### src/rtl/if_stage.sv
// Instruction-fetch stage: owns the fetch PC and issues one outstanding word
// fetch at a time over req/gnt/rvalid. A one-entry skid buffer absorbs a
// response that arrives while downstream is stalled.
// Optional feature macro: IF_ALIGN_CHECK_EN (misaligned redirect -> AdEL NOP).
module if_stage #(
  parameter logic [31:0] RESET_PC = 32'h0000_3000
) (
  input  logic        clk,
  input  logic        rst_n,
  input  logic        stall_i,
  input  logic        redirect_i,
  input  logic [31:0] redirect_pc_i,
  output logic        imem_req_o,
  output logic [31:0] imem_addr_o,
  input  logic        imem_gnt_i,
  input  logic        imem_rvalid_i,
  input  logic [31:0] imem_rdata_i,
  output logic [31:0] if_pc,
  output logic [31:0] if_pc_plus_4,
  output logic [31:0] if_inst,
  output logic        if_valid,
  output logic        if_exc_adel
);

  localparam int unsigned XLEN = 32;

`ifdef IF_ALIGN_CHECK_EN
  localparam bit ALIGN_CHECK = 1'b1;
`else
  localparam bit ALIGN_CHECK = 1'b0;
`endif

  typedef enum logic [2:0] {S_IDLE, S_REQ, S_WAIT, S_HOLD, S_ADEL} state_t;

  state_t            state_q, state_d;
  logic [XLEN-1:0]   next_pc_q, next_pc_d;
  logic [XLEN-1:0]   req_pc_q, req_pc_d;
  logic              kill_q, kill_d;
  logic              halt_q, halt_d;
  logic              skid_valid_q, skid_valid_d;
  logic [XLEN-1:0]   skid_pc_q, skid_pc_d;
  logic [XLEN-1:0]   skid_inst_q, skid_inst_d;
  logic              req_q, req_d;
  logic [XLEN-1:0]   pc_q, pc_d;
  logic [XLEN-1:0]   pc4_q, pc4_d;
  logic [XLEN-1:0]   inst_q, inst_d;
  logic              valid_q, valid_d;
  logic              adel_q, adel_d;

  logic              out_free_c;
  logic              misalign_c;
  logic [XLEN-1:0]   redir_tgt_c;

  assign out_free_c  = !valid_q || !stall_i;
  assign misalign_c  = ALIGN_CHECK && (redirect_pc_i[1:0] != 2'b00);
  assign redir_tgt_c = {redirect_pc_i[XLEN-1:2], 2'b00};

  assign imem_req_o   = req_q;
  assign imem_addr_o  = next_pc_q;
  assign if_pc        = pc_q;
  assign if_pc_plus_4 = pc4_q;
  assign if_inst      = inst_q;
  assign if_valid     = valid_q;
  assign if_exc_adel  = adel_q;

  // State register
  always_ff @(posedge clk or negedge rst_n) begin
    if (!rst_n) state_q <= S_IDLE;
    else        state_q <= state_d;
  end

  // Next-state logic; a redirect overrides every other event
  always_comb begin
    state_d = state_q;
    if (redirect_i) begin
      if (misalign_c) begin
        state_d = S_ADEL;
      end else begin
        case (state_q)
          S_REQ:   state_d = imem_gnt_i ? S_WAIT : S_REQ;
          S_WAIT:  state_d = imem_rvalid_i ? S_REQ : S_WAIT;
          default: state_d = S_REQ;
        endcase
      end
    end else begin
      case (state_q)
        S_IDLE: if (!halt_q) state_d = S_REQ;
        S_REQ:  if (imem_gnt_i) state_d = S_WAIT;
        S_WAIT: if (imem_rvalid_i) state_d = (kill_q || out_free_c) ? S_REQ : S_HOLD;
        S_HOLD: if (!stall_i) state_d = S_REQ;
        S_ADEL: if (!stall_i) state_d = S_IDLE;
        default: state_d = S_IDLE;
      endcase
    end
  end

  // Datapath and output next-values
  always_comb begin
    next_pc_d    = next_pc_q;
    req_pc_d     = req_pc_q;
    kill_d       = kill_q;
    halt_d       = halt_q;
    skid_valid_d = skid_valid_q;
    skid_pc_d    = skid_pc_q;
    skid_inst_d  = skid_inst_q;
    pc_d         = pc_q;
    pc4_d        = pc4_q;
    inst_d       = inst_q;
    valid_d      = valid_q;
    adel_d       = adel_q;
    req_d        = (state_d == S_REQ);

    // A consumed (or empty) output slot drops its valid unless refilled below
    if (out_free_c) begin
      valid_d = 1'b0;
      adel_d  = 1'b0;
    end
    // Outside WAIT any rvalid can only be a stale, already-killed response
    if (imem_rvalid_i && (state_q != S_WAIT)) kill_d = 1'b0;

    if (redirect_i) begin
      next_pc_d    = redir_tgt_c;
      valid_d      = 1'b0;
      adel_d       = 1'b0;
      skid_valid_d = 1'b0;
      halt_d       = 1'b0;
      if ((state_q == S_REQ && imem_gnt_i) || (state_q == S_WAIT && !imem_rvalid_i))
        kill_d = 1'b1;
      else if (state_q == S_WAIT)
        kill_d = 1'b0;
      if (misalign_c) begin
        valid_d = 1'b1;
        adel_d  = 1'b1;
        pc_d    = redirect_pc_i;
        pc4_d   = redirect_pc_i + XLEN'(4);
        inst_d  = '0;
      end
    end else begin
      case (state_q)
        S_REQ: begin
          if (imem_gnt_i) begin
            req_pc_d  = next_pc_q;
            next_pc_d = next_pc_q + XLEN'(4);
          end
        end
        S_WAIT: begin
          if (imem_rvalid_i) begin
            if (kill_q) begin
              kill_d = 1'b0;
            end else if (out_free_c) begin
              pc_d    = req_pc_q;
              pc4_d   = req_pc_q + XLEN'(4);
              inst_d  = imem_rdata_i;
              valid_d = 1'b1;
            end else begin
              skid_valid_d = 1'b1;
              skid_pc_d    = req_pc_q;
              skid_inst_d  = imem_rdata_i;
            end
          end
        end
        S_HOLD: begin
          if (!stall_i) begin
            pc_d         = skid_pc_q;
            pc4_d        = skid_pc_q + XLEN'(4);
            inst_d       = skid_inst_q;
            valid_d      = 1'b1;
            skid_valid_d = 1'b0;
          end
        end
        S_ADEL: begin
          if (!stall_i) halt_d = 1'b1;
        end
        default: ;
      endcase
    end
  end

  // Datapath and output registers
  always_ff @(posedge clk or negedge rst_n) begin
    if (!rst_n) begin
      next_pc_q    <= RESET_PC;
      req_pc_q     <= RESET_PC;
      kill_q       <= 1'b0;
      halt_q       <= 1'b0;
      skid_valid_q <= 1'b0;
      skid_pc_q    <= '0;
      skid_inst_q  <= '0;
      req_q        <= 1'b0;
      pc_q         <= RESET_PC;
      pc4_q        <= RESET_PC + XLEN'(4);
      inst_q       <= '0;
      valid_q      <= 1'b0;
      adel_q       <= 1'b0;
    end else begin
      next_pc_q    <= next_pc_d;
      req_pc_q     <= req_pc_d;
      kill_q       <= kill_d;
      halt_q       <= halt_d;
      skid_valid_q <= skid_valid_d;
      skid_pc_q    <= skid_pc_d;
      skid_inst_q  <= skid_inst_d;
      req_q        <= req_d;
      pc_q         <= pc_d;
      pc4_q        <= pc4_d;
      inst_q       <= inst_d;
      valid_q      <= valid_d;
      adel_q       <= adel_d;
    end
  end

endmodule

### config.mk
export PLATFORM = ihp-sg13g2
export DESIGN_NAME = if_stage
export DESIGN_NICKNAME = d
export VERILOG_FILES = /design/src/rtl/if_stage.sv
export SDC_FILE = /design/constraint.sdc
export NUM_CORES = 1
export LEC_CHECK = 0
export ABC_AREA = 1
export CAP_MARGIN = 15
export CORE_ASPECT_RATIO = 1.25
export CORE_MARGIN = 20
export CORE_UTILIZATION = 25
export CTS_BUF_LIST = sg13g2_buf_4 sg13g2_buf_8 sg13g2_buf_16
export DETAILED_ROUTE_END_ITERATION = 8
export DONT_BUFFER_PORTS = 1
export PLACE_DENSITY = 0.37
export SKIP_LAST_GASP = 1
export SLEW_MARGIN = 25
export SYNTH_ARGS = -nofsm -noshare
export SYNTH_HDL_FRONTEND = slang
export SYNTH_SLANG_ARGS = --single-unit
### constraint.sdc
create_clock -name clk -period 4.9 [get_ports clk]
set_input_delay 0.245 -clock clk [delete_from_list [all_inputs] [get_ports clk]]
set_output_delay 0.245 -clock clk [all_outputs]
set_load 0.005 [all_outputs]
Yosys cells after proc, flatten, opt, wreduce, memory -nomap -nowiden --
Cells that the tools add are included.
Storage, ports and cells: bits of input ports 70, memory bits (read-only) 0, bits in latches 0, word-level logic and storage cells 101, memories kept 0, register bits after elaboration 232, bits in writable memories 0
Cells by class: multipliers 0, shift operators 0, add/subtract/negate cells 3, $lt $le $gt $ge 0, reduce and logical (&&, ||, !) cells 20, muxes and demuxes 51, bitwise logic cells 3, divide/modulo/power cells 0, eq/ne operators 11
Operators with widths (count):
- $mux W32 | 18
- $pmux W32 S2 | 3
- $add A32 B3 Y32 const B | 3
- $mux W1 | 18
- $mux W3 | 6
- $pmux W3 S5 | 1
- $reduce_bool A2 Y1 | 5
- $ne A2 B2 Y1 const B | 4
- $eq A3 B1 Y1 const B | 2
- $eq A3 B2 Y1 const B | 2
- $mux W2 | 3
- $reduce_and A6 Y1 | 1
- $reduce_and A5 Y1 | 1
- $pmux W2 S2 | 1
- $reduce_and A2 Y1 | 2
- $eq A3 B3 Y1 const B | 1
- $logic_and A1 B1 Y1 | 3
- $logic_not A1 Y1 | 3
- $logic_not A3 Y1 | 1
- $logic_or A1 B1 Y1 | 3
- $ne A3 B2 Y1 const B | 1
- $not A1 Y1 | 3
- $reduce_and A3 Y1 | 1
- $ne A2 B1 Y1 const B | 1
- $pmux W1 S2 | 1

Depth between registers and ports, before layout --
Gate-level depths: netlist of the first run.
depth after elaboration 8, depth in mapped cells 29, gate-level depth less buffers 28

Worst setup path before layout of the first run --
No wires, ideal clock.
path kind reg-to-reg, from register state_q[0], to register pc4_q[31], in the netlist if_pc_plus_4[31], setup slack 2.320 ns, path buffers 3, data required time 4.783 ns, setup time 0.117 ns, data arrival time 2.463 ns, period minus slack after synthesis 2.580 ns, stages on the path, launching flop included 20, cell sequence dfrbpq_1 > buf_16 > nand3_1 > buf_4 > nand2_2 > o21ai_1 > nor3_2 > nand4_1 > nor3_2 > nand4_1 > nor3_2 > nand4_1 > nor3_2 > nand4_1 > buf_4 > nor3_2 > nand3_1 > nand2_1 > nand3_1 > nand2_1
On the way: word-level cells in the longest chain between the ends 3
RTL lines:
- start: declaration | line 35 | state_t state_q, state_d;
- start signal: assignment | line 69 | else state_q <= state_d;
- $eq A3 B2 Y1, on equally long branches
- $ne A2 B2 Y1 (no source line) (tied with other cells)
- $reduce_and A6 Y1 (no source line) / $mux W32 (equally long branches)
- end signal: assignment | line 191 | pc4_q <= RESET_PC + XLEN'(4);
- end signal: assignment | line 205 | pc4_q <= pc4_d;
- end: declaration | line 45 | logic [XLEN-1:0] pc4_q, pc4_d;
Several ways; a longest one is shown, not always the timed one. The select of a mux whose other input is x is not followed. A chain may end at the register's enable or synchronous reset.

Final worst setup path of the first run --
Ends and elaborated chain as after synthesis.

==> summary.md, run 1 <==
| Metric | Value |
|---|---|
| Post-route insts no fill | 1189 |
| I/O Buffers | 0 |
| Number of max-fanout violations in the final report | 0 |
| # resized after CTS | 0 |
| CTS Buf Count | 33 |
| Clk pwr share | 24.0% |
| Sw frac | 25.31% |
| Remaining Overflow, GRT | 0 |
| Metal3 WL post-DR | 20.34 mm |
| CTS Buffer Depth | 3 |
| Post-layout min period | 3.691 ns |
| # fillers | 4980 |
| LEAKAGE | 3458 nW |
| Startpoint types | flip-flop |
| Period utilization | 75.33% |
| Die height | 345.8 µm |
| Pre-CTS setup slack | 1.104 ns |
| Fin worst setup slack | 1.209 ns |
| Ys flop type | dfrbpq_1 |
| Via Count | 7318 |
| Worst path required time | 5.04 ns |
| GP Congestion | 0.5168 |
| Core area | 73880 µm² |
| Syn-to-layout area delta | 7.393% |
| Hold buffer count at cts | 0 |
| Cell-internal power | 4.817 mW |
| Placed cell count | 1155 |
| Drt first pass iters | 4 |
| CTS tree | built |
| Number of DRC markers after the initial detailed-route iteration | 282 |
| Fmax achieved | 0.2709 GHz |
| ANT cells | 0 |
| Share of the synthesized area in the top cell type | 57.90% |
| Crit path max fanout | 8 |
| CP Class | flip-flop to flip-flop |
| CP endpoint kind | flip-flop |
| Final hold viol count | 0 |
| Root Driver | buf_16 |
| Relative slew slack | 86.76% |
| Skew final | 0.005329 ns |
| Final setup viols | 0 |
| Syn Area/Cell | 16.38 µm² |
| Clk sink count | 221 |
| Antenna viol nets, final | 0 |
| Later-pin clock latency in the skew report | 0.25 ns |
| Vias in the first global route | 7764 |
| Clk slew on worst S/H paths | 0.03 ns |
| Outcome | finished clean |
| Die Width | 284.6 µm |
| Final setup TNS | 0 ns |
| GRT Overall Usage | 5.243% |
| WL Metal2 | 19.26 mm |
| Pwr dens | 321.4 nW/µm² |
| Taps Inserted | 0 |
| Detail Placement HPWL | 29.62 mm |
| Synthesis warning total | 1 |
| Yosys reg bits | 221 |
| Top cells by area, synth | dfrbpq_1 58%, o21ai_1 8.6%, nand2_1 7.2% |
| Worst hold path type | input port to flip-flop |
| Synth top cells by count | 221 x dfrbpq_1, 186 x nand2_1, 177 x o21ai_1, 118 x nor2_1, 115 x inv_1 |
| NumNets Final | 1260 |
| Comb pwr share | 18.3% |
| Cell with the most instances after synthesis | dfrbpq_1 |
| Sequential power share | 57.8% |
| Routed len/inst | 33.52 µm |
| First-pass GRT wire length | 58.35 mm |
| Max IR drop VDD | 4002 µV |
| WL final | 39.86 mm |
| Antenna violations before repair | 0 |
| CP arrival | 3.83 ns |
| H-tree depth | 2 |
| Flop-to-flop setup slack | 1.21 ns |
| Largest net degree at the start of global routing | 222 |
| Die area | 98420 µm² |
| Post-synthesis sequential area ratio | 57.90% |
| DRC | 0 |
| Worst-Margin Slew | 0.3319 ns |
| Metal4 wire length | 254 µm |
| Rows | 80 |
| Starting Density | 25.31% |
| Post-synthesis cell count | 1142 |
| Synthesized cell area | 18700 µm² |
| Leading area contributor after synthesis | dfrbpq_1 |
| I/O pins | 201 |
| Sw Pwr | 1.634 mW |
| Fraction of layout cells with a size suffix above 1 | 5.803% |
| Postcts setup bufs | 0 |
| Total power draw | 6.454 mW |
| Fin. max-slew vios | 0 |
| Vias per Instance | 6.155 |
| RSZ-0062 raised after global routing | false |
| # Max-Cap Violations | 0 |
| Netlist cell types | 33 |
[worst paths after layout]
path	end	depth (start not counted)	from
min in group asynchronous	if_inst[10]$_DFFE_PN0P_	0	rst_n
min reg2reg	kill_q$_DFF_PN0_	2	kill_q$_DFF_PN0_
max	if_pc_plus_4[31]$_DFFE_PN0P_	18	state_q[0]$_DFF_PN0_
max reg2reg	if_pc_plus_4[31]$_DFFE_PN0P_	18	state_q[0]$_DFF_PN0_
max in group asynchronous	skid_pc_q[2]$_DFFE_PN0P_	0	rst_n
min	halt_q$_DFFE_PN0P_	1	redirect_i
[stage by stage]
stage / area [µm²] / hold WS [ns] / util, %
finish: 20080 / 0.04812 / 27.18
global route: 20080 / 0.02635 / 27.18
CTS: 20080 / 0.01777 / 27.18
detailed placement: 18560 / 0.2870 / 25.13
global placement: 18560 / 0.2798 / 25.13
floorplan: 18740 / 0.2595 / -
[placed cells by master, fill, tap and decap left out, drive strengths merged]
cell type	synthesis	routed
nand4	6	6
tielo	1	7
nor2	128	128
xnor2	26	26
and2	2	2
nand3b	4	4
nand2	195	195
inv	120	120
a21oi	98	98
mux2	4	4
o21ai	177	177
a22oi	20	20
buf	76	117
nor2b	3	3
nor3	9	9
a221oi	1	1
and3	1	1
nor4	2	2
dfrbpq	221	221
a21o	11	11
nand2b	11	11
nand3	26	26
[critical path: stages, from the launching register on]
cell      delay [ns]
dfrbpq_1        0.23
nand3_1         0.19
buf_1           0.21
buf_1           0.20
nand2_2         0.05
o21ai_1         0.13
nor3_2          0.17
nand4_1         0.28
nor3_2          0.21
nand4_1         0.31
nor3_2          0.23
nand4_1         0.29
nor3_2          0.20
nand4_1         0.33
nor3_2          0.24
nand3_1         0.15
nand2_1         0.06
nand3_1         0.07
nand2_1         0.04
[layer usage]
layer   track usage (%)  vias up  part of all wire [%]
Metal2            11.49     3312                    48
Metal1                -     3982                     -
Metal5                0        -                     0
Metal3            9.610       24                    51
Metal4                0        0                  0.64
[state kept, by name, summed over array words and instances (netlist names)]
signal,flops
if_inst,32
skid_inst_q,32
if_pc,30
if_pc_plus_4,30
imem_addr_o,30
req_pc_q,30
skid_pc_q,30
state_q,3
halt_q,1
if_valid,1
imem_req_o,1
kill_q,1
[final cells by class]
cell class	instances	area, µm²	share of cell area (%)
timing repair buffer	83	602.4	2.999
tie	7	50.80	0.2530
clock buffer	34	1520	7.571
multi-input combinational	724	6414	31.94
inverter	120	669.5	3.334
sequential	221	10830	53.91
[power by group through the flow]
stage,clock network [mW],logic [mW],registers (mW)
floorplan,0,0.969,3.59
detailed placement,0,1.21,3.79
finish,1.55,1.18,3.73
CTS,1.59,1.22,3.77
global placement,0,1.20,3.79
global route,1.65,1.39,3.82
[logic make-up after synthesis]
family / after synthesis / synth area share, %
simple gates: 387 / 16.45
xor+xnor: 26 / 2.018
compound gates: 307 / 15.44
flops: 221 / 57.90
other cells: 1 / 0.03881
buf+inv: 196 / 7.772
mux: 4 / 0.3881
(Power assumes the default switching activity.)
==> run 2, diff against run 1 <==
--- a/config.mk
+++ b/config.mk
@@ -13,7 +13,7 @@
 export CTS_BUF_LIST = sg13g2_buf_4 sg13g2_buf_8 sg13g2_buf_16
 export DETAILED_ROUTE_END_ITERATION = 8
 export DONT_BUFFER_PORTS = 1
-export PLACE_DENSITY = 0.37
+export PLACE_DENSITY = 0.38
 export SKIP_LAST_GASP = 1
 export SLEW_MARGIN = 25
 export SYNTH_ARGS = -nofsm -noshare
==> constraint.sdc (replaced) <==
create_clock -name clk -period 3.2 [get_ports clk]
set_input_delay 0.16 -clock clk [delete_from_list [all_inputs] [get_ports clk]]
set_output_delay 0.16 -clock clk [all_outputs]
set_load 0.005 [all_outputs]
==> run 2 against run 1 <==
  * Via count is 3.3% higher
  * Fmax up 29%
  * Utilization rose by 1.1 points
  * Die area is the same
  * Worst setup slack got worse by 0.86 ns
  * Critical path type unchanged
  * Critical endpoint unchanged
  * Highest routed layer unchanged
==> summary.md, run 2 (synthesis results as in run 1) <==
| Metric | Value |
|---|---|
| Outcome | finished clean |
| I/O Buffers | 0 |
| WL Metal2 | 19.53 mm |
| Cell mode on critical path | nor3_2 |
| Final setup viols | 0 |
| CTS Buf Count | 33 |
| Clk sink count | 221 |
| Antenna violations before repair | 0 |
| Number of DRC markers after the initial detailed-route iteration | 251 |
| Vias in the first global route | 8137 |
| WL final | 40.34 mm |
| Fin worst setup slack | 0.3467 ns |
| Placed cell count | 1170 |
| GRT Overall Usage | 5.321% |
| Detail Placement HPWL | 30.04 mm |
| Drt first pass iters | 4 |
| Number of max-fanout violations in the final report | 0 |
| Commonest non-fill, non-tap cell in the layout | dfrbpq_1 |
| # fillers | 4927 |
| Cell area after layout | 20880 µm² |
| CP arrival | 2.99 ns |
| Clk slew on worst S/H paths | 0.03 ns |
| Pre-CTS setup slack | 0.1156 ns |
| ANT cells | 0 |
| Routed len/inst | 32.30 µm |
| Pwr dens | 475.5 nW/µm² |
| Remaining Overflow, GRT | 0 |
| CP endpoint kind | flip-flop |
| Syn-to-layout area delta | 11.63% |
| Crit path max fanout | 7 |
| Starting Density | 25.31% |
| Critical-path cell list | nand3_1 -> buf_2 -> nand2_2 -> o21ai_1 -> nor3_2 -> nand4_1 -> nor3_2 -> nand4_1 -> buf_2 -> nor3_2 -> nand4_1 -> nor3_2 -> nand4_1 -> buf_2 -> nor3_2 -> nand3_1 -> nand2_1 -> nand3_1 -> nand2_1 |
| Worst hold path type | input port to flip-flop |
| Relative slew slack | 81.66% |
| # Max-Cap Violations | 0 |
| Slowest CP cell | dfrbpq_1 |
| Die height | 345.8 µm |
| Final core occ | 28.26% |
| CTS Buffer Depth | 3 |
| Startpoint types | flip-flop |
| Final hold viol count | 0 |
| Later-pin clock latency in the skew report | 0.26 ns |
| NumNets Final | 1320 |
| Final setup TNS | 0 ns |
| Final hold slack | 0.04074 ns |
| Core area | 73880 µm² |
| Post-route insts no fill | 1249 |
| Taps Inserted | 0 |
| Root Driver | buf_16 |
| Die Width | 284.6 µm |
| H-tree depth | 2 |
| GP Congestion | 0.5220 |
| LEAKAGE | 3427 nW |
| Worst-Margin Slew | 0.4599 ns |
| Rows | 80 |
| Total power draw | 9.926 mW |
| Metal3 WL post-DR | 20.70 mm |
| Period utilization | 89.16% |
| CP Class | flip-flop to flip-flop |
| Antenna viol nets, final | 0 |
| Fmax achieved | 0.3505 GHz |
| Die area | 98420 µm² |
| Fraction of layout cells with a size suffix above 1 | 6.405% |
| I/O pins | 201 |
| Post-DP Area | 18680 µm² |
| Largest net degree at the start of global routing | 222 |
| Fin. max-slew vios | 0 |
| Largest stage delay, worst path | 0.23 ns |
| Max IR drop VDD | 4732 µV |
| First-pass GRT wire length | 59.88 mm |
| Commonest cells after routing, fill and taps aside | 221 x dfrbpq_1, 183 x nand2_1, 177 x o21ai_1 |
| Via Count | 7562 |
| Worst path required time | 3.33 ns |
| DRC | 0 |
| Metal4 wire length | 115 µm |
| CTS tree | built |
| Vias per Instance | 6.054 |
| Skew final | 0.005336 ns |
| Post-layout min period | 2.853 ns |
## run 2: cell types whose count changed in the layout (fill, tap and decap cells not counted), sizes merged
cell / before / now
dlygate4sd3: 0 / 36
buf: 117 / 141
## run 2: cell type report
type	count	area, µm²	share of cell area [%]
flip-flops and latches	221	10830	51.86
repair buffers	143	1384	6.631
clock buffers	34	1520	7.283
inverters	120	669.5	3.207
tie cells	7	50.80	0.2434
multi-input cells	724	6425	30.78
## run 2: power by group
part,switching (mW),internal [mW]
Clock,0.837,1.52
Sequential,0.521,5.19
Combinational,1.15,0.697
Total,2.51,7.41
## run 2: what timing repair did
action                                  CTS  global route
setup buffers                             0             9
hold buffers                             35             1
endpoints found under the setup margin    0            11
endpoints found under the hold margin    36             1
resized for setup                         0             6
## run 2: worst paths after layout
check	start	endpoint	slack (ns)	depth (start not counted)
min in group asynchronous	rst_n	if_inst[10]$_DFFE_PN0P_	0.06	0
worst max register to register	state_q[0]$_DFF_PN0_	if_pc_plus_4[31]$_DFFE_PN0P_	0.35	19
worst max-delay path	state_q[0]$_DFF_PN0_	if_pc_plus_4[31]$_DFFE_PN0P_	0.35	19
worst min register to register	if_pc[13]$_DFFE_PN1P_	if_pc[13]$_DFFE_PN1P_	0.29	2
max in group asynchronous	rst_n	if_pc_plus_4[14]$_DFFE_PN0P_	2.89	0
worst min-delay path	imem_rdata_i[28]	skid_inst_q[28]$_DFFE_PN0P_	0.04	2
## run 2: critical path: cells and delay by family (launching register included)
family,cells,cell delay [ns]
AO/OA/AOI/OAI,1,0.13
AND/OR/NAND/NOR,15,2.00
buffers and inverters,3,0.38
flip-flops,1,0.23
## run 2: routing by layer
metal	vias up	global-route usage (%)	part of all wire, %
Metal4	0	0	0.29
Metal1	4094	-	-
Metal2	3446	11.64	48
Metal5	-	0	0
Metal3	22	9.775	51
